$ cat config.mk
export PLATFORM = asap7
export DESIGN_NAME = saturn_instr_decoder
export DESIGN_NICKNAME = d
export VERILOG_FILES = /design/src/rtl/saturn_instr_decoder.sv
export SDC_FILE = /design/constraint.sdc
export NUM_CORES = 1
export LEC_CHECK = 0
export ABC_AREA = 1
export BUFFER_PORTS_ARGS = -buffer_cell BUFx2_ASAP7_75t_R
export CORE_AREA = 1.5 1.5 15.5 15.7
export CORNER = TC
export DETAILED_ROUTE_END_ITERATION = 8
export DIE_AREA = 0 0 17 17.2
export PLACE_DENSITY = 0.69
export SYNTH_ARGS = -nofsm -noshare
export SYNTH_HDL_FRONTEND = slang
export SYNTH_SLANG_ARGS = --single-unit
export TNS_END_PERCENT = 20
$ cat constraint.sdc
# times in ps, capacitances in fF
create_clock -name i_clk -period 320 [get_ports i_clk]
set_clock_uncertainty 10 [all_clocks]
set_input_delay 16 -clock i_clk [delete_from_list [all_inputs] [get_ports i_clk]]
set_output_delay 16 -clock i_clk [all_outputs]
set_load 1 [all_outputs]
$ cat src/rtl/saturn_instr_decoder.sv
// Nibble-serial Saturn instruction decoder: RTN/SETHEX/SETDEC/RSTK/ST/P ops, P=n, LC and GOTO/GOSUB.
// Optional macro SATURN_DEC_JUMP_EN enables decoding of GOTO/GOSUB (first nibble 6/7).
module saturn_instr_decoder #(
  parameter int unsigned ADDR_W      = 20,
  parameter int unsigned IMM_NIBBLES = 16
) (
  input  logic                     i_clk,
  input  logic                     i_reset,
  input  logic                     i_en_dec,
  input  logic                     i_stalled,
  input  logic [ADDR_W-1:0]        i_pc,
  input  logic [3:0]               i_nibble,
  output logic                     o_inc_pc,
  output logic                     o_dec_error,
  output logic [ADDR_W-1:0]        o_ins_addr,
  output logic                     o_ins_decoded,
  output logic [4:0]               o_ins_len,
  output logic                     o_direction,
  output logic                     o_ins_rtn,
  output logic                     o_set_xm,
  output logic                     o_set_carry,
  output logic                     o_carry_val,
  output logic                     o_ins_set_mode,
  output logic                     o_mode_dec,
  output logic                     o_ins_rstk_c,
  output logic                     o_ins_st_op,
  output logic [1:0]               o_st_op,
  output logic                     o_ins_p_inc,
  output logic                     o_ins_p_set,
  output logic                     o_ins_lc,
  output logic [4*IMM_NIBBLES-1:0] o_imm,
  output logic [4:0]               o_imm_len,
  output logic                     o_ins_jmp,
  output logic                     o_jmp_call,
  output logic [ADDR_W-1:0]        o_jmp_addr
);

  localparam int unsigned IMM_W = 4 * IMM_NIBBLES;

  typedef enum logic [2:0] {
    S_FIRST, S_BLK_0X, S_P_N, S_LC_N, S_IMM, S_HALT
`ifdef SATURN_DEC_JUMP_EN
    , S_JMP
`endif
  } state_t;

  state_t            state, state_d;
  logic              accept, err;
  logic              inc_pc_d, dec_error_d, decoded_d, direction_d;
  logic              rtn_d, set_xm_d, set_carry_d, carry_val_d, set_mode_d, mode_dec_d;
  logic              rstk_c_d, st_op_v_d, p_inc_d, p_set_d, lc_d;
  logic [1:0]        st_op_d;
  logic [4:0]        ins_len_d, imm_len_d, imm_idx, imm_idx_d, lc_cnt;
  logic [ADDR_W-1:0] ins_addr_d;
  logic [IMM_W-1:0]  imm_d;
`ifdef SATURN_DEC_JUMP_EN
  logic              jmp_d, call_d;
  logic [1:0]        jmp_cnt, jmp_cnt_d;
  logic [7:0]        jmp_off, jmp_off_d;
  logic [ADDR_W-1:0] jmp_addr_d;
  logic signed [11:0] off_full;
`endif

  assign accept = i_en_dec && !i_stalled;
  assign lc_cnt = {1'b0, i_nibble} + 5'd1;
`ifdef SATURN_DEC_JUMP_EN
  assign off_full = signed'({i_nibble, jmp_off});
`endif

  // Next-state and next-output logic; every register holds unless a nibble is accepted.
  always_comb begin
    state_d     = state;
    err         = 1'b0;
    inc_pc_d    = o_inc_pc;
    dec_error_d = o_dec_error;
    ins_addr_d  = o_ins_addr;
    decoded_d   = o_ins_decoded;
    ins_len_d   = o_ins_len;
    direction_d = o_direction;
    rtn_d       = o_ins_rtn;
    set_xm_d    = o_set_xm;
    set_carry_d = o_set_carry;
    carry_val_d = o_carry_val;
    set_mode_d  = o_ins_set_mode;
    mode_dec_d  = o_mode_dec;
    rstk_c_d    = o_ins_rstk_c;
    st_op_v_d   = o_ins_st_op;
    st_op_d     = o_st_op;
    p_inc_d     = o_ins_p_inc;
    p_set_d     = o_ins_p_set;
    lc_d        = o_ins_lc;
    imm_d       = o_imm;
    imm_len_d   = o_imm_len;
    imm_idx_d   = imm_idx;
`ifdef SATURN_DEC_JUMP_EN
    jmp_d       = o_ins_jmp;
    call_d      = o_jmp_call;
    jmp_addr_d  = o_jmp_addr;
    jmp_cnt_d   = jmp_cnt;
    jmp_off_d   = jmp_off;
`endif
    if (accept) begin
      unique case (state)
        S_FIRST: begin
          ins_addr_d  = i_pc;
          decoded_d   = 1'b0;
          ins_len_d   = '0;
          direction_d = 1'b0;
          rtn_d       = 1'b0;
          set_xm_d    = 1'b0;
          set_carry_d = 1'b0;
          carry_val_d = 1'b0;
          set_mode_d  = 1'b0;
          mode_dec_d  = 1'b0;
          rstk_c_d    = 1'b0;
          st_op_v_d   = 1'b0;
          st_op_d     = '0;
          p_inc_d     = 1'b0;
          p_set_d     = 1'b0;
          lc_d        = 1'b0;
          imm_d       = '0;
          imm_len_d   = '0;
          imm_idx_d   = '0;
`ifdef SATURN_DEC_JUMP_EN
          jmp_d       = 1'b0;
          call_d      = 1'b0;
          jmp_addr_d  = '0;
          jmp_cnt_d   = '0;
          jmp_off_d   = '0;
`endif
          case (i_nibble)
            4'h0: state_d = S_BLK_0X;
            4'h2: state_d = S_P_N;
            4'h3: state_d = S_LC_N;
`ifdef SATURN_DEC_JUMP_EN
            4'h6, 4'h7: begin
              state_d = S_JMP;
              jmp_d   = 1'b1;
              call_d  = i_nibble[0];
            end
`endif
            default: err = 1'b1;
          endcase
        end
        S_BLK_0X: begin
          state_d   = S_FIRST;
          decoded_d = 1'b1;
          ins_len_d = 5'd2;
          case (i_nibble)
            4'h0, 4'h1, 4'h2, 4'h3: begin
              rtn_d       = 1'b1;
              set_xm_d    = (i_nibble == 4'h0);
              set_carry_d = i_nibble[1];
              carry_val_d = (i_nibble == 4'h3);
            end
            4'h4, 4'h5: begin
              set_mode_d = 1'b1;
              mode_dec_d = i_nibble[0];
            end
            4'h6, 4'h7: begin
              rstk_c_d    = 1'b1;
              direction_d = i_nibble[0];
            end
            4'h8, 4'h9, 4'hA, 4'hB: begin
              st_op_v_d = 1'b1;
              st_op_d   = i_nibble[1:0];
            end
            4'hC, 4'hD: begin
              p_inc_d     = 1'b1;
              direction_d = i_nibble[0];
            end
            default: begin
              err       = 1'b1;
              decoded_d = 1'b0;
              ins_len_d = '0;
            end
          endcase
        end
        S_P_N: begin
          state_d     = S_FIRST;
          p_set_d     = 1'b1;
          imm_d[3:0]  = i_nibble;
          imm_len_d   = 5'd1;
          decoded_d   = 1'b1;
          ins_len_d   = 5'd2;
        end
        S_LC_N: begin
          if (lc_cnt > 5'(IMM_NIBBLES)) begin
            err = 1'b1;
          end else begin
            state_d   = S_IMM;
            lc_d      = 1'b1;
            imm_len_d = lc_cnt;
          end
        end
        S_IMM: begin
          for (int unsigned i = 0; i < IMM_NIBBLES; i++) begin
            if (imm_idx == 5'(i)) imm_d[4*i +: 4] = i_nibble;
          end
          imm_idx_d = imm_idx + 5'd1;
          if (imm_idx + 5'd1 == o_imm_len) begin
            state_d   = S_FIRST;
            decoded_d = 1'b1;
            ins_len_d = o_imm_len + 5'd2;
          end
        end
`ifdef SATURN_DEC_JUMP_EN
        // Offset is relative to the address following the opcode nibble.
        S_JMP: begin
          jmp_cnt_d = jmp_cnt + 2'd1;
          case (jmp_cnt)
            2'd0:    jmp_off_d[3:0] = i_nibble;
            2'd1:    jmp_off_d[7:4] = i_nibble;
            default: begin
              state_d    = S_FIRST;
              jmp_addr_d = o_ins_addr + ADDR_W'(1) + ADDR_W'(off_full);
              decoded_d  = 1'b1;
              ins_len_d  = 5'd4;
            end
          endcase
        end
`endif
        S_HALT: ;
        default: state_d = S_FIRST;
      endcase
    end
    if (err) begin
      state_d     = S_HALT;
      dec_error_d = 1'b1;
      inc_pc_d    = 1'b0;
    end
  end

  always_ff @(posedge i_clk) begin
    if (i_reset) begin
      state          <= S_FIRST;
      o_inc_pc       <= 1'b1;
      o_dec_error    <= 1'b0;
      o_ins_addr     <= '0;
      o_ins_decoded  <= 1'b0;
      o_ins_len      <= '0;
      o_direction    <= 1'b0;
      o_ins_rtn      <= 1'b0;
      o_set_xm       <= 1'b0;
      o_set_carry    <= 1'b0;
      o_carry_val    <= 1'b0;
      o_ins_set_mode <= 1'b0;
      o_mode_dec     <= 1'b0;
      o_ins_rstk_c   <= 1'b0;
      o_ins_st_op    <= 1'b0;
      o_st_op        <= '0;
      o_ins_p_inc    <= 1'b0;
      o_ins_p_set    <= 1'b0;
      o_ins_lc       <= 1'b0;
      o_imm          <= '0;
      o_imm_len      <= '0;
      imm_idx        <= '0;
    end else begin
      state          <= state_d;
      o_inc_pc       <= inc_pc_d;
      o_dec_error    <= dec_error_d;
      o_ins_addr     <= ins_addr_d;
      o_ins_decoded  <= decoded_d;
      o_ins_len      <= ins_len_d;
      o_direction    <= direction_d;
      o_ins_rtn      <= rtn_d;
      o_set_xm       <= set_xm_d;
      o_set_carry    <= set_carry_d;
      o_carry_val    <= carry_val_d;
      o_ins_set_mode <= set_mode_d;
      o_mode_dec     <= mode_dec_d;
      o_ins_rstk_c   <= rstk_c_d;
      o_ins_st_op    <= st_op_v_d;
      o_st_op        <= st_op_d;
      o_ins_p_inc    <= p_inc_d;
      o_ins_p_set    <= p_set_d;
      o_ins_lc       <= lc_d;
      o_imm          <= imm_d;
      o_imm_len      <= imm_len_d;
      imm_idx        <= imm_idx_d;
    end
  end

`ifdef SATURN_DEC_JUMP_EN
  always_ff @(posedge i_clk) begin
    if (i_reset) begin
      o_ins_jmp  <= 1'b0;
      o_jmp_call <= 1'b0;
      o_jmp_addr <= '0;
      jmp_cnt    <= '0;
      jmp_off    <= '0;
    end else begin
      o_ins_jmp  <= jmp_d;
      o_jmp_call <= call_d;
      o_jmp_addr <= jmp_addr_d;
      jmp_cnt    <= jmp_cnt_d;
      jmp_off    <= jmp_off_d;
    end
  end
`else
  assign o_ins_jmp  = 1'b0;
  assign o_jmp_call = 1'b0;
  assign o_jmp_addr = '0;
`endif

endmodule

$ cat asap7_excerpts/config.mk
# Some lines of asap7/config.mk
# The design's config.mk overrides what is set with ?=.
export DONT_USE_CELLS          = *x1p*_ASAP7* *xp*_ASAP7*
export DONT_USE_CELLS          += SDF* ICG*
export IO_PLACER_H             ?= M4
export IO_PLACER_V             ?= M5
export MIN_ROUTING_LAYER       ?= M2
export MIN_CLK_ROUTING_LAYER   ?= M4
export MAX_ROUTING_LAYER       ?= M7
$ cat asap7_excerpts/tech.lef
# Some lines of asap7/lef/asap7_tech_1x_201209.lef
LAYER M2
  TYPE ROUTING ;
  DIRECTION HORIZONTAL ;
  WIDTH 0.018 ;
  PITCH 0.045 0.036 ;
END M2
LAYER M3
  TYPE ROUTING ;
  DIRECTION VERTICAL ;
  PITCH 0.036 ;
  WIDTH 0.018 ;
END M3
LAYER M4
  TYPE ROUTING ;
  DIRECTION HORIZONTAL ;
  PITCH 0.048 ;
  WIDTH 0.024 ;
END M4
LAYER M5
  TYPE ROUTING ;
  DIRECTION VERTICAL ;
  PITCH 0.048 ;
  WIDTH 0.024 ;
END M5
LAYER M6
  TYPE ROUTING ;
  DIRECTION HORIZONTAL ;
  PITCH 0.064 ;
  WIDTH 0.032 ;
END M6
LAYER M7
  TYPE ROUTING ;
  DIRECTION VERTICAL ;
  PITCH 0.064 ;
  WIDTH 0.032 ;
  TYPE ROUTING ;
  DIRECTION VERTICAL ;
END M7
# Some lines of asap7/lef/asap7sc7p5t_28_R_1x_220121a.lef
SITE asap7sc7p5t
  CLASS CORE ;
  SIZE 0.054 BY 0.270 ;
END asap7sc7p5t
$ cat asap7_excerpts/setRC.tcl
# Some lines of asap7/setRC.tcl
# kohm/um and fF/um, for estimates until the routed wires are extracted.
set_layer_rc -layer M2 -resistance 4.62311E-02 -capacitance 1.84542E-01
set_layer_rc -layer M3 -resistance 3.63251E-02 -capacitance 1.53955E-01
set_layer_rc -layer M4 -resistance 2.03083E-02 -capacitance 1.89434E-01
set_layer_rc -layer M5 -resistance 1.93005E-02 -capacitance 1.71593E-01
set_layer_rc -layer M6 -resistance 1.18619E-02 -capacitance 1.76146E-01
set_layer_rc -layer M7 -resistance 1.25311E-02 -capacitance 1.47030E-01
set_wire_rc -signal -resistance 3.23151E-02 -capacitance 1.73323E-01
set_wire_rc -clock -resistance 5.13971E-02 -capacitance 1.44549E-01
$ cat asap7_excerpts/cells.lib
/* Excerpt of the cell library that the flow read, with its values unchanged. It holds, for a
   selection of cell families, the type with the most instances after synthesis (run 1). It also
   covers part of the worst setup path after synthesis (run 1). Some of that path's arcs have their
   delay table, in full. Of an arc's conditions, only those that set its delay on the path are kept.
   Units and nominal conditions, the same in each file, are given once. Other cells, attributes and
   tables are omitted. */
/* asap7/lib/NLDM/asap7sc7p5t_AO_RVT_TT_nldm_211120.lib.gz */
library (asap7sc7p5t_AO_RVT_TT_nldm_211120) {
  delay_model : table_lookup;
  capacitive_load_unit (1,ff);
  leakage_power_unit : "1pW";
  time_unit : "1ps";
  voltage_unit : "1V";
  input_threshold_pct_fall : 50;
  input_threshold_pct_rise : 50;
  nom_temperature : 25;
  nom_voltage : 0.7;
  output_threshold_pct_fall : 50;
  output_threshold_pct_rise : 50;
  slew_lower_threshold_pct_fall : 10;
  slew_lower_threshold_pct_rise : 10;
  slew_upper_threshold_pct_fall : 90;
  slew_upper_threshold_pct_rise : 90;
  operating_conditions (PVT_0P7V_25C) {
    process : 1;
    temperature : 25;
    voltage : 0.7;
  }
  lu_table_template (delay_template_7x7_x1) {
    variable_1 : input_net_transition;
    variable_2 : total_output_net_capacitance;
  }
  cell (AOI21x1_ASAP7_75t_R) {
    area : 0.11664;
    pin (Y) {
      direction : output;
      function : "(!A1 * !B) + (!A2 * !B)";
      max_capacitance : 23.04;
      timing () {
        related_pin : "B";
        timing_sense : negative_unate;
        timing_type : combinational;
        when : "(A1 * !A2)";
        cell_rise (delay_template_7x7_x1) {
          index_1 ("5, 10, 20, 40, 80, 160, 320");
          index_2 ("0.36, 0.72, 1.44, 2.88, 5.76, 11.52, 23.04");
          values ( \
            "8.80199, 10.2761, 13.1697, 18.8431, 30.0584, 52.3643, 96.8933", \
            "10.3047, 11.7541, 14.7002, 20.4118, 31.6265, 53.9589, 98.4339", \
            "13.0771, 14.8806, 17.9231, 23.5692, 34.8207, 57.2122, 101.641", \
            "16.8376, 19.17, 23.2923, 30.0869, 41.5055, 63.7484, 108.211", \
            "21.7051, 24.8988, 30.3837, 39.5375, 54.1464, 77.5279, 121.396", \
            "28.1571, 32.4026, 39.7459, 52.1511, 71.3536, 102.296, 149.052", \
            "36.7224, 42.3474, 52.0501, 68.4358, 94.4841, 135.466, 197.9" \
          );
        }
      }
    }
    pin (A1) {
      direction : input;
      capacitance : 1.11252;
    }
    pin (A2) {
      direction : input;
      capacitance : 0.963289;
    }
    pin (B) {
      direction : input;
      capacitance : 1.13437;
    }
  }
}
/* asap7/lib/NLDM/asap7sc7p5t_INVBUF_RVT_TT_nldm_220122.lib.gz */
library (asap7sc7p5t_INVBUF_RVT_TT_nldm_211120) {
  cell (INVx1_ASAP7_75t_R) {
    area : 0.04374;
    leakage_power () {
      value : 51.1588;
    }
    pin (Y) {
      direction : output;
      function : "!A";
      max_capacitance : 46.08;
    }
    pin (A) {
      direction : input;
      capacitance : 0.619928;
    }
  }
}
/* asap7/lib/NLDM/asap7sc7p5t_OA_RVT_TT_nldm_211120.lib.gz */
library (asap7sc7p5t_OA_RVT_TT_nldm_211120) {
  lu_table_template (delay_template_7x7_x1) {
    variable_1 : input_net_transition;
    variable_2 : total_output_net_capacitance;
  }
  cell (OA21x2_ASAP7_75t_R) {
    area : 0.10206;
    leakage_power () {
      value : 177.822;
    }
    pin (Y) {
      direction : output;
      function : "(A1 * B) + (A2 * B)";
      max_capacitance : 92.16;
    }
    pin (A1) {
      direction : input;
      capacitance : 0.554684;
    }
    pin (A2) {
      direction : input;
      capacitance : 0.584891;
    }
    pin (B) {
      direction : input;
      capacitance : 0.572654;
    }
  }
  cell (OAI21x1_ASAP7_75t_R) {
    area : 0.11664;
    pin (Y) {
      direction : output;
      function : "(!A1 * !A2) + (!B)";
      max_capacitance : 46.08;
      timing () {
        related_pin : "A2";
        timing_sense : negative_unate;
        timing_type : combinational;
        cell_fall (delay_template_7x7_x1) {
          index_1 ("5, 10, 20, 40, 80, 160, 320");
          index_2 ("0.72, 1.44, 2.88, 5.76, 11.52, 23.04, 46.08");
          values ( \
            "7.93771, 10.0274, 14.1564, 22.3488, 38.6922, 71.3622, 136.674", \
            "9.15038, 11.2579, 15.4091, 23.6117, 39.9646, 72.624, 137.934", \
            "11.1191, 13.4981, 17.8524, 26.0543, 42.4635, 75.1129, 140.378", \
            "14.0621, 16.9359, 21.9755, 30.9006, 47.2554, 79.7916, 145.194", \
            "17.9028, 21.7487, 28.0838, 38.6772, 56.7831, 89.4328, 155.082", \
            "22.6691, 27.8013, 36.4449, 50.1675, 72.1214, 108.749, 174.267", \
            "28.2211, 35.3071, 47.0391, 65.5644, 94.2023, 138.655, 212.516" \
          );
        }
      }
    }
    pin (A1) {
      direction : input;
      capacitance : 1.1124;
    }
    pin (A2) {
      direction : input;
      capacitance : 0.952497;
    }
    pin (B) {
      direction : input;
      capacitance : 1.25069;
    }
  }
}
/* asap7/lib/NLDM/asap7sc7p5t_SEQ_RVT_TT_nldm_220123.lib */
library (asap7sc7p5t_SEQ_RVT_TT_nldm_220123) {
  cell (DFFHQNx1_ASAP7_75t_R) {
    area : 0.2916;
    leakage_power () {
      value : 229.737;
    }
    pin (QN) {
      direction : output;
      function : "IQN";
      max_capacitance : 46.08;
    }
    pin (CLK) {
      direction : input;
      capacitance : 0.474736;
    }
    pin (D) {
      direction : input;
      capacitance : 0.558822;
    }
    ff (IQN,IQNN) {
      clocked_on : "CLK";
      next_state : "!D";
    }
  }
}
# Word level (Yosys, flattened, before mapping)
# Index checks and enable logic that the tools add are counted.
# classes
reduce_logical	52
n_shift	0
n_div	0
n_bitwise	1
mul	0
add_sub_neg	3
n_eq_ne	63
muxes	63
order_cmp	1
# op_table
cell	n
60-bit case mux with 2 select lines	1
3-bit AND reduction	25
4-bit 2-to-1 mux	16
2-bit != test, second input constant	21
5-bit by 4-bit equality test with 1-bit output, second input constant	8
4-bit equality test, second input constant	6
1-bit case mux with 2 select lines	12
5-bit by 3-bit equality test with 1-bit output, second input constant	4
5-bit case mux with 4 select lines	1
1-bit 2-to-1 mux	17
4-bit by 3-bit equality test with 1-bit output, second input constant	4
5-bit case mux with 3 select lines	1
14-bit OR reduction	1
3-bit 2-to-1 mux	4
3-bit case mux with 4 select lines	1
4-bit case mux with 3 select lines	1
4-bit OR reduction	3
5-bit by 2-bit equality test with 1-bit output, second input constant	2
5-bit 2-to-1 mux	2
5-bit case mux with 2 select lines	1
5-bit AND reduction	2
2-bit nonzero test	5
3-bit case mux with 3 select lines	1
4-bit by 2-bit equality test with 1-bit output, second input constant	2
29 further kinds	42
# totals
ram_bits	0
latchBits	0
reg_bits	119
romBits	0
elab_cells	221
n_memories	0

# Longest topological paths before layout
# Gate-level depths: netlist (run 1).
# logic_depth
depth_word	7
ltp_mapped	10

# Least setup slack after synthesis (run 1)
# Ideal clock, no wire load.
# synth_path
kind	flip-flop to flip-flop
start	register state[2]
end	register o_ins_len[0]
arrival_ps	256.1
stages_incl_launch_ff	9
synth_period_minus_slack_ps	287.8
setup_time_ps	21.6
slack_ps	32.2
path_cell_list	DFFHQNx1 > INVx2 > AND3x1 > BUFx2 > BUFx3 > INVx1 > AOI21x1 > OAI21x1 > AOI21x1
# synth_via
elab_chain_cells	3
# synth_rtl
element	line	source
from (decl)	47	state_t state, state_d;
from (signal assigned)	259	state <= state_d;
3-bit equality test, or another cell as far along	103	unique case (state)
4-bit nonzero test (no source line) or 2-bit != test (tied branches)	--	
3-bit AND reduction (no source line)	--	
to (signal assigned)	264	o_ins_len <= ins_len_d;
to (decl)	17	output logic [4:0] o_ins_len,
# Several ways; a longest one is shown, not always the timed one.
# A chain may end at the register's enable or synchronous reset.

# Final worst setup path (run 1)
# layout_path
start	register state[0]
end	register o_ins_addr[10]
# layout_via
elab_chain_cells	2
# layout_rtl
element	line	source
3-bit logical NOT	103	
2-bit AND reduction (no source line)	--	
to (signal assigned)	262	o_ins_addr <= ins_addr_d;
to (decl)	15	output logic [ADDR_W-1:0] o_ins_addr,
# Every way passes these cells.

# Use of the excerpt's cells after synthesis (run 1)
# synth_cell_usage
cell_type	n	total_area_um2
INVx1	137	5.992
DFFHQNx1	119	34.700
OA21x2	107	10.920
AOI21x1	81	9.448
OAI21x1	18	2.100
other types (30)	250	22.599
all cells	712	85.760

# Cell delays on the worst setup path before layout (run 1)
# Ideal clock, no wire load.
# synth_launch
kind	flip-flop to flip-flop
launch_clk_at_ps	0.0
# synth_path_arcs
cell_type	pins	edges	in_slew_ps	fanout	load_fF	cell_delay_ps
DFFHQNx1	CLK -> QN	rise -> fall	0.0	6	4.30	63.4
INVx2	A -> Y	fall -> rise	44.0	3	2.80	20.5
AND3x1	A -> Y	rise -> rise	23.4	1	0.53	25.9
BUFx2	A -> Y	rise -> rise	12.0	6	5.16	27.7
BUFx3	A -> Y	rise -> rise	26.4	10	6.50	29.7
INVx1	A -> Y	rise -> fall	23.4	1	1.13	12.6
AOI21x1	B -> Y	fall -> rise	13.5	9	8.57	43.7
OAI21x1	A2 -> Y	rise -> fall	79.5	1	1.11	19.9
AOI21x1	A1 -> Y	fall -> rise	22.5	1	0.56	12.7
# synth_path_end
arrival_ps	256.1
required_time_ps	288.4
slack_ps	32.2

==> impl_metrics.env, run 1 <==
export IMPL_run_status="complete, no violations"
export IMPL_syn_inst=712
export IMPL_r2r_start="state[0]$_SDFFE_PP0P_"
export IMPL_core_area_um2=196
export IMPL_leakage_nw=104
export IMPL_postRouteAntennaNets=0
export IMPL_die_w_um=17
export IMPL_drv_cap=0
export IMPL_holdPathEnd="o_imm_len[4]$_SDFFE_PP0P_"
export IMPL_grt_max_degree=77
export IMPL_fillers=1014
export IMPL_rr_worst_depth=6
export IMPL_grt_pass1_vias=6122
export IMPL_min_delay_start="i_nibble[1]"
export IMPL_num_vias=6652
export IMPL_top_layer_used="M5"
export IMPL_r2r_slack_ps=14
export IMPL_worstPathRequired_ps=379
export IMPL_synth_area_um2=85.8
export IMPL_cts_sinks=119
export IMPL_powerDensity_nw_per_um2=11600
export IMPL_m3_length_um=941
export IMPL_synth_cell_type_count=35
export IMPL_die_h_um=17.2
export IMPL_finalCriticalPeriod_ps=306
export IMPL_max_freq_mhz=3260
export IMPL_avgRoutedWirePerCell_um=1.88
export IMPL_hp_class="input pin to flop"
export IMPL_path_clk_slew_ps=14
export IMPL_yosys_warnings=1
export IMPL_critical_path_max_stage_delay_ps=67
export IMPL_m4WireLength_um=187
export IMPL_drt_initial_drc_count=90
export IMPL_crit_slowest_cell="DFFHQNx1"
export IMPL_ys_seq_elements=119
export IMPL_diodes=0
export IMPL_routed_wl_um=1980
export IMPL_insertion_delay_ps=82
export IMPL_path_buf_inv=2
export IMPL_grt_usage=0.0822
export IMPL_crit_path_start_kind="flop"
export IMPL_cts_buffer_depth=2
export IMPL_relSlewSlack=0.322
export IMPL_cp_data_arrival_time_ps=365
export IMPL_row_count=52
export IMPL_p_total_mw=1.26
export IMPL_rsz0062_at_grt="no"
export IMPL_gp_congestion=0.541
export IMPL_avgSynthCellArea_um2=0.120
export IMPL_dieArea_um2=292
export IMPL_grt_pass1_wl_um=3090
export IMPL_multi_input_area_um2=39.2
export IMPL_path_cells="AND3x1 > AND2x2 > BUFx3 > OA21x2 > OA21x2 > BUFx2"
export IMPL_grt_remaining_overflow=0
export IMPL_via_per_inst=6.32
export IMPL_cp_common_cell="OA21x2"
export IMPL_yosys_most_used_dff="DFFHQNx1"
export IMPL_portBuffers=138
export IMPL_slew_violations=0
export IMPL_cts_root_buf="BUFx4"
export IMPL_ys_seq_area_frac=0.405
export IMPL_fin_ws_ps=13.7
export IMPL_fin_setup_tns_ps=0
export IMPL_crit_fanout=21
export IMPL_drive_gt1_frac=0.456
export IMPL_hold_depth=4
export IMPL_first_pass_iters=3
export IMPL_fin_nets=963
export IMPL_synthArstFlopShare=0
export IMPL_area_delta_synth_final_pct=26.7
export IMPL_cp_end_kind="flop"
export IMPL_seqCellArea_um2=34.7
export IMPL_initial_utilization=0.437
export IMPL_hold_viol=0
export IMPL_worst_pin_slew_ps=217
export IMPL_crit_type="flop to flop"
export IMPL_wl_m2_um=772
export IMPL_drc=0
export IMPL_reg2reg_to="o_ins_addr[10]$_SDFFE_PP0P_"
export IMPL_io_pins=161
export IMPL_htree_levels=4
export IMPL_dp_slack_ps=22.9
export IMPL_crit_family="simple AND/OR/NAND/NOR gates"
export IMPL_cts_buffers=17
export IMPL_setup_viol_count_final=0
export IMPL_ir_worst_vdd_uv=4130
export IMPL_fin_crit_sh=0.957
export IMPL_cts_tree="built"
export IMPL_place_hpwl_um=1380
## worst max-delay path by stage
stage | start | endpoint | slack [ps] | cells after the start
2_1_floorplan | state[2]$_SDFFE_PP0P_ | o_ins_len[0]$_SDFFE_PP0P_ | 32 | 8
3_3_place_gp | imm_idx[0]$_SDFFE_PP0P_ | state[1]$_SDFFE_PP0P_ | 23 | 10
3_5_place_dp | imm_idx[0]$_SDFFE_PP0P_ | state[1]$_SDFFE_PP0P_ | 23 | 10
4_1_cts | imm_idx[0]$_SDFFE_PP0P_ | o_ins_len[2]$_SDFFE_PP0P_ | 16 | 10
5_1_grt | state[0]$_SDFFE_PP0P_ | o_ins_addr[4]$_SDFFE_PP0P_ | 0.5 | 6
6_report | state[0]$_SDFFE_PP0P_ | o_ins_addr[10]$_SDFFE_PP0P_ | 14 | 6
## registers in the layout, summed over array words and instances, names as in the netlist, 2 cells and up
signal,count
state,3
imm_idx,5
o_imm,64
o_ins_addr,20
o_ins_len,5
o_st_op,2
o_imm_len,5
## stage by stage
| stage | utilization | instances | hold slack [ps] | area [um^2] |
|---|---|---|---|---|
| after global routing | 0.553 | 1052 | 0.382 | 109 |
| after global placement | 0.489 | 922 | 33.4 | 96.0 |
| after floorplan | - | 733 | 16.8 | 86.7 |
| after detailed placement | 0.489 | 922 | 33.5 | 96.0 |
| after CTS | 0.553 | 1052 | 0.524 | 109 |
| final | 0.553 | 1052 | 4.30 | 109 |
## tightest hold or removal path: stages
cell    delay, ps
BUFx2          15
BUFx2          28
AND5x1         26
OA21x2         22
## cell usage in the layout (no fill, tap or decap), types with 2 or more instances in the layout
cell type,instances
AOI21x1,81
INVx1,137
OA21x2,107
BUFx10,20
OA211x2,4
TIELOx1,22
AND2x2,16
BUFx3,18
XOR2x2,4
BUFx4f,3
NOR2x1,19
AO32x1,3
OR3x1,6
NAND2x1,38
NAND3x1,4
AO22x1,2
INVx2,4
OAI21x1,18
DFFHQNx1,119
AO21x1,36
OR2x2,3
AND3x1,24
INVx3,2
BUFx6f,2
BUFx2,239
NOR2x2,4
## layout make-up
cell class / instances / share of cell area
clock buffers: 29 / 0.0484
clock inverters: 3 / 0.00228
inverters: 141 / 0.0573
multi-input cells: 379 / 0.361
flip-flops and latches: 119 / 0.319
well taps: 104 / 0.0279
tie cells: 22 / 0.00886
repair buffers: 255 / 0.175
## synth_stat cells, drive strengths merged, types with 2 or more instances
master    n  area (um^2)
INV     141         6.23
DFFHQN  119         34.7
OA21    107         10.9
AOI21    81         9.45
BUF      72         5.57
NAND2    38         3.32
AO21     36         3.15
AND3     25         2.20
NOR2     23         2.25
OAI21    18         2.10
AND2     17         1.55
OR3       6        0.525
XOR2      5        0.816
NAND3     4        0.642
OA211     4        0.467
AO32      3        0.350
OR2       3        0.262
AO22      2        0.262
## kinds of logic (layout without fill, tap and decap cells)
group / Yosys count / count (layout) / share of synthesized area
xor gates and xnor gates: 6 / 6 / 0.0114
other: 1 / 22 / 0.000510
DFF: 119 / 119 / 0.405
AOI/OAI and AO/OA: 253 / 253 / 0.315
buffers and inverters: 213 / 428 / 0.138
and+or+nand+nor: 120 / 120 / 0.131
## routing by layer
layer | vias to the layer above | global-route usage
M7 | - | 0
M2 | 3516 | 0.185
M6 | 0 | 0
M5 | 0 | 0.0247
M4 | 108 | 0.0317
M3 | 362 | 0.161
M1 | 2666 | -
## power breakdown
group / total, mW / switching [mW] / leakage, nW / internal [mW]
clock: 0.516 / 0.182 / 7.94 / 0.334
combinational: 0.239 / 0.125 / 69.7 / 0.114
sequential: 0.500 / 0.0101 / 26.5 / 0.490
## timing repair
action	4_1_cts	5_1_grt
hold endpoints to repair	50	0
setup buffers	0	0
gates resized for setup	0	0
hold buffers	98	0
Note: power is estimated with default switching activity, not from simulation.
==> run 2: changes to the inputs <==
--- a/config.mk
+++ b/config.mk
@@ -11,7 +11,8 @@
 export CORNER = TC
 export DETAILED_ROUTE_END_ITERATION = 8
 export DIE_AREA = 0 0 17 17.2
-export PLACE_DENSITY = 0.69
+export PLACE_DENSITY_LB_ADDON = 0.2
+export SLEW_MARGIN = 40
 export SYNTH_ARGS = -nofsm -noshare
 export SYNTH_HDL_FRONTEND = slang
 export SYNTH_SLANG_ARGS = --single-unit
==> run 2 against run 1 <==
Against the previous run: clock power fell by 5.2%; design area shrank 0.24%; sequential power about the same; worst hold slack worse by 3.1 ps; core utilization down 0.13 points; global-route usage grew 0.22 points; worst setup slack worse by 0.83 ps; largest power group is now registers; register-to-register slack about the same.
==> impl_metrics.env, run 2 (same netlist as run 1, synthesis figures left out) <==
export IMPL_final_cell_mix="BUFx2, INVx1, DFFHQNx1, OA21x2, AOI21x1"
export IMPL_row_count=52
export IMPL_die_w_um=17
export IMPL_num_vias=6819
export IMPL_dp_cells=919
export IMPL_reg_largest_list="o_imm (64), o_ins_addr (20)"
export IMPL_largest_reg_flops=64
export IMPL_postRouteAntennaNets=0
export IMPL_die_h_um=17.2
export IMPL_drive_gt1_frac=0.457
export IMPL_top_register="o_imm"
export IMPL_cts_tree="built"
export IMPL_diodes=0
export IMPL_cp_end_kind="flop"
export IMPL_cp_data_arrival_time_ps=366
export IMPL_grt_pass1_vias=6397
export IMPL_finalCriticalPeriod_ps=307
export IMPL_max_freq_mhz=3260
export IMPL_grt_pass1_wl_um=3170
export IMPL_m4WireLength_um=191
export IMPL_crit_type="flop to flop"
export IMPL_io_pins=161
export IMPL_powerDensity_nw_per_um2=11300
export IMPL_slew_violations=0
export IMPL_core_area_um2=196
export IMPL_layout_cells_non_filler=1050
export IMPL_hold_viol=0
export IMPL_gp_congestion=0.543
export IMPL_worstPathRequired_ps=379
export IMPL_portBuffers=138
export IMPL_crit_path_start_kind="flop"
export IMPL_hp_class="input pin to flop"
export IMPL_worst_pin_slew_ps=197
export IMPL_path_clk_slew_ps=15
export IMPL_leakage_nw=104
export IMPL_dieArea_um2=292
export IMPL_cts_sinks=119
export IMPL_final_cell_area_um2=108
export IMPL_layout_commonest_cell="BUFx2"
export IMPL_fin_crit_sh=0.960
export IMPL_fin_nets=961
export IMPL_ir_worst_vdd_uv=3110
export IMPL_grt_remaining_overflow=0
export IMPL_run_status="complete, no violations"
export IMPL_relSlewSlack=0.385
export IMPL_grt_max_degree=77
export IMPL_drc=0
export IMPL_place_hpwl_um=1460
export IMPL_htree_levels=4
export IMPL_grt_usage=0.0844
export IMPL_first_pass_iters=4
export IMPL_cts_buffer_depth=2
export IMPL_wl_m2_um=749
export IMPL_drv_cap=0
export IMPL_cts_root_buf="BUFx4"
export IMPL_drt_initial_drc_count=124
export IMPL_hold_ws_ps=1.23
export IMPL_dp_slack_ps=7.85
export IMPL_r2r_slack_ps=13
export IMPL_avgRoutedWirePerCell_um=1.93
export IMPL_initial_utilization=0.437
export IMPL_cts_buffers=17
export IMPL_routed_wl_um=2030
export IMPL_area_delta_synth_final_pct=26.4
export IMPL_fin_setup_tns_ps=0
export IMPL_fin_ws_ps=12.8
export IMPL_m3_length_um=1000
export IMPL_setup_viol_count_final=0
export IMPL_rsz0062_at_grt="no"
export IMPL_insertion_delay_ps=83
export IMPL_dpl_cell_area_um2=95.8
export IMPL_crit_fanout=21
export IMPL_via_per_inst=6.49
## run 2: cell count changes in the layout (fill, tap and decap cells not counted), moves of 2 or more
| cell | delta |
|---|---|
| BUFx6f | +2 |
| BUFx10 | -2 |
| INVx3 | +3 |
| BUFx3 | -3 |
| BUFx2 | -2 |
## run 2: final cells by class
class | instances | area (um^2)
well taps | 104 | 3.03
inverters | 141 | 6.24
multi-input cells | 379 | 39.2
tie cells | 22 | 0.962
repair buffers | 253 | 19.0
flip-flops and latches | 119 | 34.7
clock buffers | 27 | 4.86
clock inverters | 5 | 0.365
fillers | 996 | 88.0
## run 2: repair_timing
action,in CTS,in global routing
resized for setup,0,3
hold buffers,96,0
endpoints found under the setup margin,0,15
endpoints found under the hold margin,44,0
setup buffers,0,3
## run 2: final timing paths
kind,to,startpoint,cells past startpoint
setup / recovery,o_ins_addr[4]$_SDFFE_PP0P_,state[0]$_SDFFE_PP0P_,6
hold reg to reg,o_dec_error$_SDFFE_PP0P_,o_dec_error$_SDFFE_PP0P_,1
setup reg to reg,o_ins_addr[4]$_SDFFE_PP0P_,state[0]$_SDFFE_PP0P_,6
hold / removal,o_imm_len[3]$_SDFFE_PP0P_,i_nibble[3],4
## run 2: report_power, final
group / switching, mW / total, mW / internal, mW
sequential: 0.0103 / 0.501 / 0.490
combinational: 0.125 / 0.239 / 0.114
clock: 0.179 / 0.489 / 0.310
total: 0.315 / 1.23 / 0.914
## run 2: metrics by stage
step	power (mW)	utilization
2_1_floorplan	0.680	-
3_3_place_gp	0.726	0.488
3_5_place_dp	0.728	0.488
4_1_cts	1.23	0.550
5_1_grt	1.26	0.552
6_report	1.23	0.552
## run 2: layer usage
layer  track usage  vias up  part of all wire
M1               -     2662                 -
M2           0.179     3648              0.37
M3           0.172      399              0.49
M4          0.0330      110             0.094
M5          0.0270        0             0.041
M6               0        0                 0
M7               0        -                 0
## run 2: worst max-delay path: stages (launching register included)
cell and delay [ps]:
DFFHQNx1 68, AND3x1 39, AND2x2 51, BUFx4f 46, OA21x2 32, OA21x2 22
BUFx2 18
==> run 3: changes to the inputs <==
--- a/config.mk
+++ b/config.mk
@@ -5,12 +5,11 @@
 export SDC_FILE = /design/constraint.sdc
 export NUM_CORES = 1
 export LEC_CHECK = 0
-export ABC_AREA = 1
 export BUFFER_PORTS_ARGS = -buffer_cell BUFx2_ASAP7_75t_R
-export CORE_AREA = 1.5 1.5 15.5 15.7
+export CORE_AREA = 1.5 1.5 15.7 15.9
 export CORNER = TC
 export DETAILED_ROUTE_END_ITERATION = 8
-export DIE_AREA = 0 0 17 17.2
+export DIE_AREA = 0 0 17.2 17.4
 export PLACE_DENSITY_LB_ADDON = 0.2
 export SLEW_MARGIN = 40
 export SYNTH_ARGS = -nofsm -noshare
==> run 3 against run 2 <==
Against the previous run: critical path type unchanged; design area increased by 0.71%; combinational power decreased by 31%; largest power group is now clock; final cell count hardly changed; highest routed layer unchanged; global-route usage fell by 0.39 points; first-iteration DRC count increased by 27%; clock power increased by 24%; register-to-register slack worse by 3 ps.
==> impl_metrics.env, run 3 <==
export IMPL_row_count=52
export IMPL_largest_reg_flops=64
export IMPL_avgSynthCellArea_um2=0.119
export IMPL_synth_fa_ha_area_frac=0
export IMPL_yosys_most_used_dff="DFFHQNx1"
export IMPL_layout_cells_non_filler=1049
export IMPL_num_vias=6539
export IMPL_hold_ws_ps=4.12
export IMPL_dp_cells=943
export IMPL_final_util=0.550
export IMPL_drive_gt1_frac=0.472
export IMPL_layout_commonest_cell="BUFx2"
export IMPL_setup_viol_count_final=0
export IMPL_synthTopCellsByArea="DFFHQNx1, NOR2x1, AO21x1"
export IMPL_reg_largest_list="o_imm (64), o_ins_addr (20)"
export IMPL_synth_top_cell_by_area="DFFHQNx1"
export IMPL_yosysMostFrequentCell="INVx1"
export IMPL_first_pass_iters=4
export IMPL_crit_start="state[0]$_SDFFE_PP0P_"
export IMPL_ir_worst_vdd_uv=4360
export IMPL_portBuffers=138
export IMPL_p_total_mw=1.24
export IMPL_postRouteAntennaNets=0
export IMPL_core_area_um2=199
export IMPL_insertion_delay_ps=82
export IMPL_grt_remaining_overflow=0
export IMPL_min_delay_start="i_nibble[1]"
export IMPL_synth_commonest_cells="INVx1, DFFHQNx1, NOR2x1, AO21x1, AND2x2"
export IMPL_p_int_uw=944
export IMPL_dieArea_um2=299
export IMPL_dp_slack_ps=11.8
export IMPL_synth_cell_type_count=35
export IMPL_crit_fanout=17
export IMPL_top_register="o_imm"
export IMPL_diodes=0
export IMPL_m3_length_um=962
export IMPL_cts_tree="built"
export IMPL_finalCriticalPeriod_ps=310
export IMPL_r2r_start="state[0]$_SDFFE_PP0P_"
export IMPL_drt_initial_drc_count=157
export IMPL_gp_congestion=0.536
export IMPL_fin_crit_sh=0.970
export IMPL_routed_wl_um=1970
export IMPL_cts_root_buf="BUFx4"
export IMPL_yosys_warnings=1
export IMPL_syn_inst=744
export IMPL_grt_pass1_vias=6438
export IMPL_place_hpwl_um=1430
export IMPL_synth_compound_area_share=0.188
export IMPL_wl_m2_um=795
export IMPL_multi_input_area_um2=41.2
export IMPL_hold_viol=0
export IMPL_relSlewSlack=0.547
export IMPL_dpl_cell_area_um2=97.1
export IMPL_fin_setup_tns_ps=0
export IMPL_synthArstFlopShare=0
export IMPL_grt_usage=0.0805
export IMPL_drv_cap=0
export IMPL_final_cell_mix="BUFx2, INVx1, DFFHQNx1, NOR2x1, AO21x1"
export IMPL_powerDensity_nw_per_um2=11400
export IMPL_slew_violations=0
export IMPL_switching_share=0.240
export IMPL_cp_end_kind="flop"
export IMPL_final_cell_area_um2=109
export IMPL_pwr_share_comb=0.133
export IMPL_drc=0
export IMPL_yosys_area_share_simple=0.248
export IMPL_switching_power_uw=298
export IMPL_crit_type="flop to flop"
export IMPL_ys_seq_area_frac=0.393
export IMPL_initial_utilization=0.444
export IMPL_ys_seq_elements=119
export IMPL_synth_area_um2=88.2
export IMPL_max_freq_mhz=3220
export IMPL_io_pins=161
export IMPL_seqPwrFrac=0.379
export IMPL_worstPathRequired_ps=385
export IMPL_rsz0062_at_grt="no"
export IMPL_fillers=1054
export IMPL_cts_buffers=17
export IMPL_die_h_um=17.4
export IMPL_leakage_nw=113
export IMPL_seqCellArea_um2=34.7
export IMPL_cts_buffer_depth=2
export IMPL_grt_max_degree=47
export IMPL_grt_pass1_wl_um=3170
export IMPL_crit_path_start_kind="flop"
export IMPL_cts_sinks=119
export IMPL_htree_levels=4
export IMPL_area_delta_synth_final_pct=23.7
export IMPL_die_w_um=17.2
export IMPL_avgRoutedWirePerCell_um=1.88
export IMPL_path_clk_slew_ps=15
export IMPL_fin_ws_ps=9.59
export IMPL_cp_data_arrival_time_ps=376
export IMPL_hp_class="input pin to flop"
export IMPL_synth_top_area_share=0.393
export IMPL_synth_comb_area_leader="simple AND/OR/NAND/NOR gates"
export IMPL_worst_pin_slew_ps=145
export IMPL_fin_nets=960
export IMPL_clkPwrFrac=0.487
export IMPL_via_per_inst=6.23
export IMPL_m4WireLength_um=143
export IMPL_run_status="complete, no violations"
export IMPL_synth_xor_area_share=0.0294
## run 3: changes by cell type in the layout (fill, tap and decap cells not counted), sizes merged, moves of 11 or more
cell   delta
AO21     +39
AND2     +48
OA21     -75
OR2      +22
OA211    +29
INV      -11
OAI21    -14
NOR2     +54
AOI21    -75
BUF      -26
NAND2    -20
XNOR2    +12
## run 3: metal layers
| metal | part of all wire | global-route usage |
|---|---|---|
| M7 | 0 | 0 |
| M5 | 0.035 | 0.0208 |
| M6 | 0 | 0 |
| M4 | 0.073 | 0.0315 |
| M2 | 0.40 | 0.174 |
| M3 | 0.49 | 0.165 |
## run 3: worst paths after layout
kind,to,slack (ps),depth (start not counted)
max,o_imm[29]$_SDFFE_PP0P_,10,7
min,o_st_op[1]$_SDFFE_PP0P_,4,4
max reg2reg,o_imm[29]$_SDFFE_PP0P_,10,7
min reg2reg,o_ins_st_op$_SDFFE_PP0P_,43,1
## run 3: critical path, stage by stage, from the launching register on
cell and delay (ps):
DFFHQNx1 55, BUFx3 36, AND2x4 33, AND5x1 52, AO21x1 50, NOR2x1 19, AO21x1 24, AND2x2 19
## run 3: power groups by stage
stage,clock network (mW),logic (mW),registers (mW)
finish,0.605,0.166,0.471
global route,0.625,0.175,0.471
CTS,0.611,0.165,0.471
detailed placement,0,0.147,0.485
global placement,0,0.146,0.485
floorplan,0,0.130,0.483
## run 3: repair_timing
action,4_1_cts,5_1_grt
setup buffers,0,0
hold buffers,74,0
hold endpoints to repair,57,0
gates resized for setup,0,9
setup endpoints to repair,0,27
## run 3: cells by family (layout without fill, tap and decap cells)
family,after synthesis,count (layout)
XOR/XNOR,16,16
AO/OA/AOI/OAI,161,161
other,1,22
flip-flops,119,119
AND/OR/NAND/NOR,238,238
buffers and inverters,209,389
## run 3: final cells by class
class	instances	area share
tie	22	0.00882
multi-input combinational	415	0.378
timing repair buffer	229	0.156
inverter	128	0.0516
sequential	119	0.318
clock inverter	7	0.00654
tap	104	0.0278
clock buffer	25	0.0536
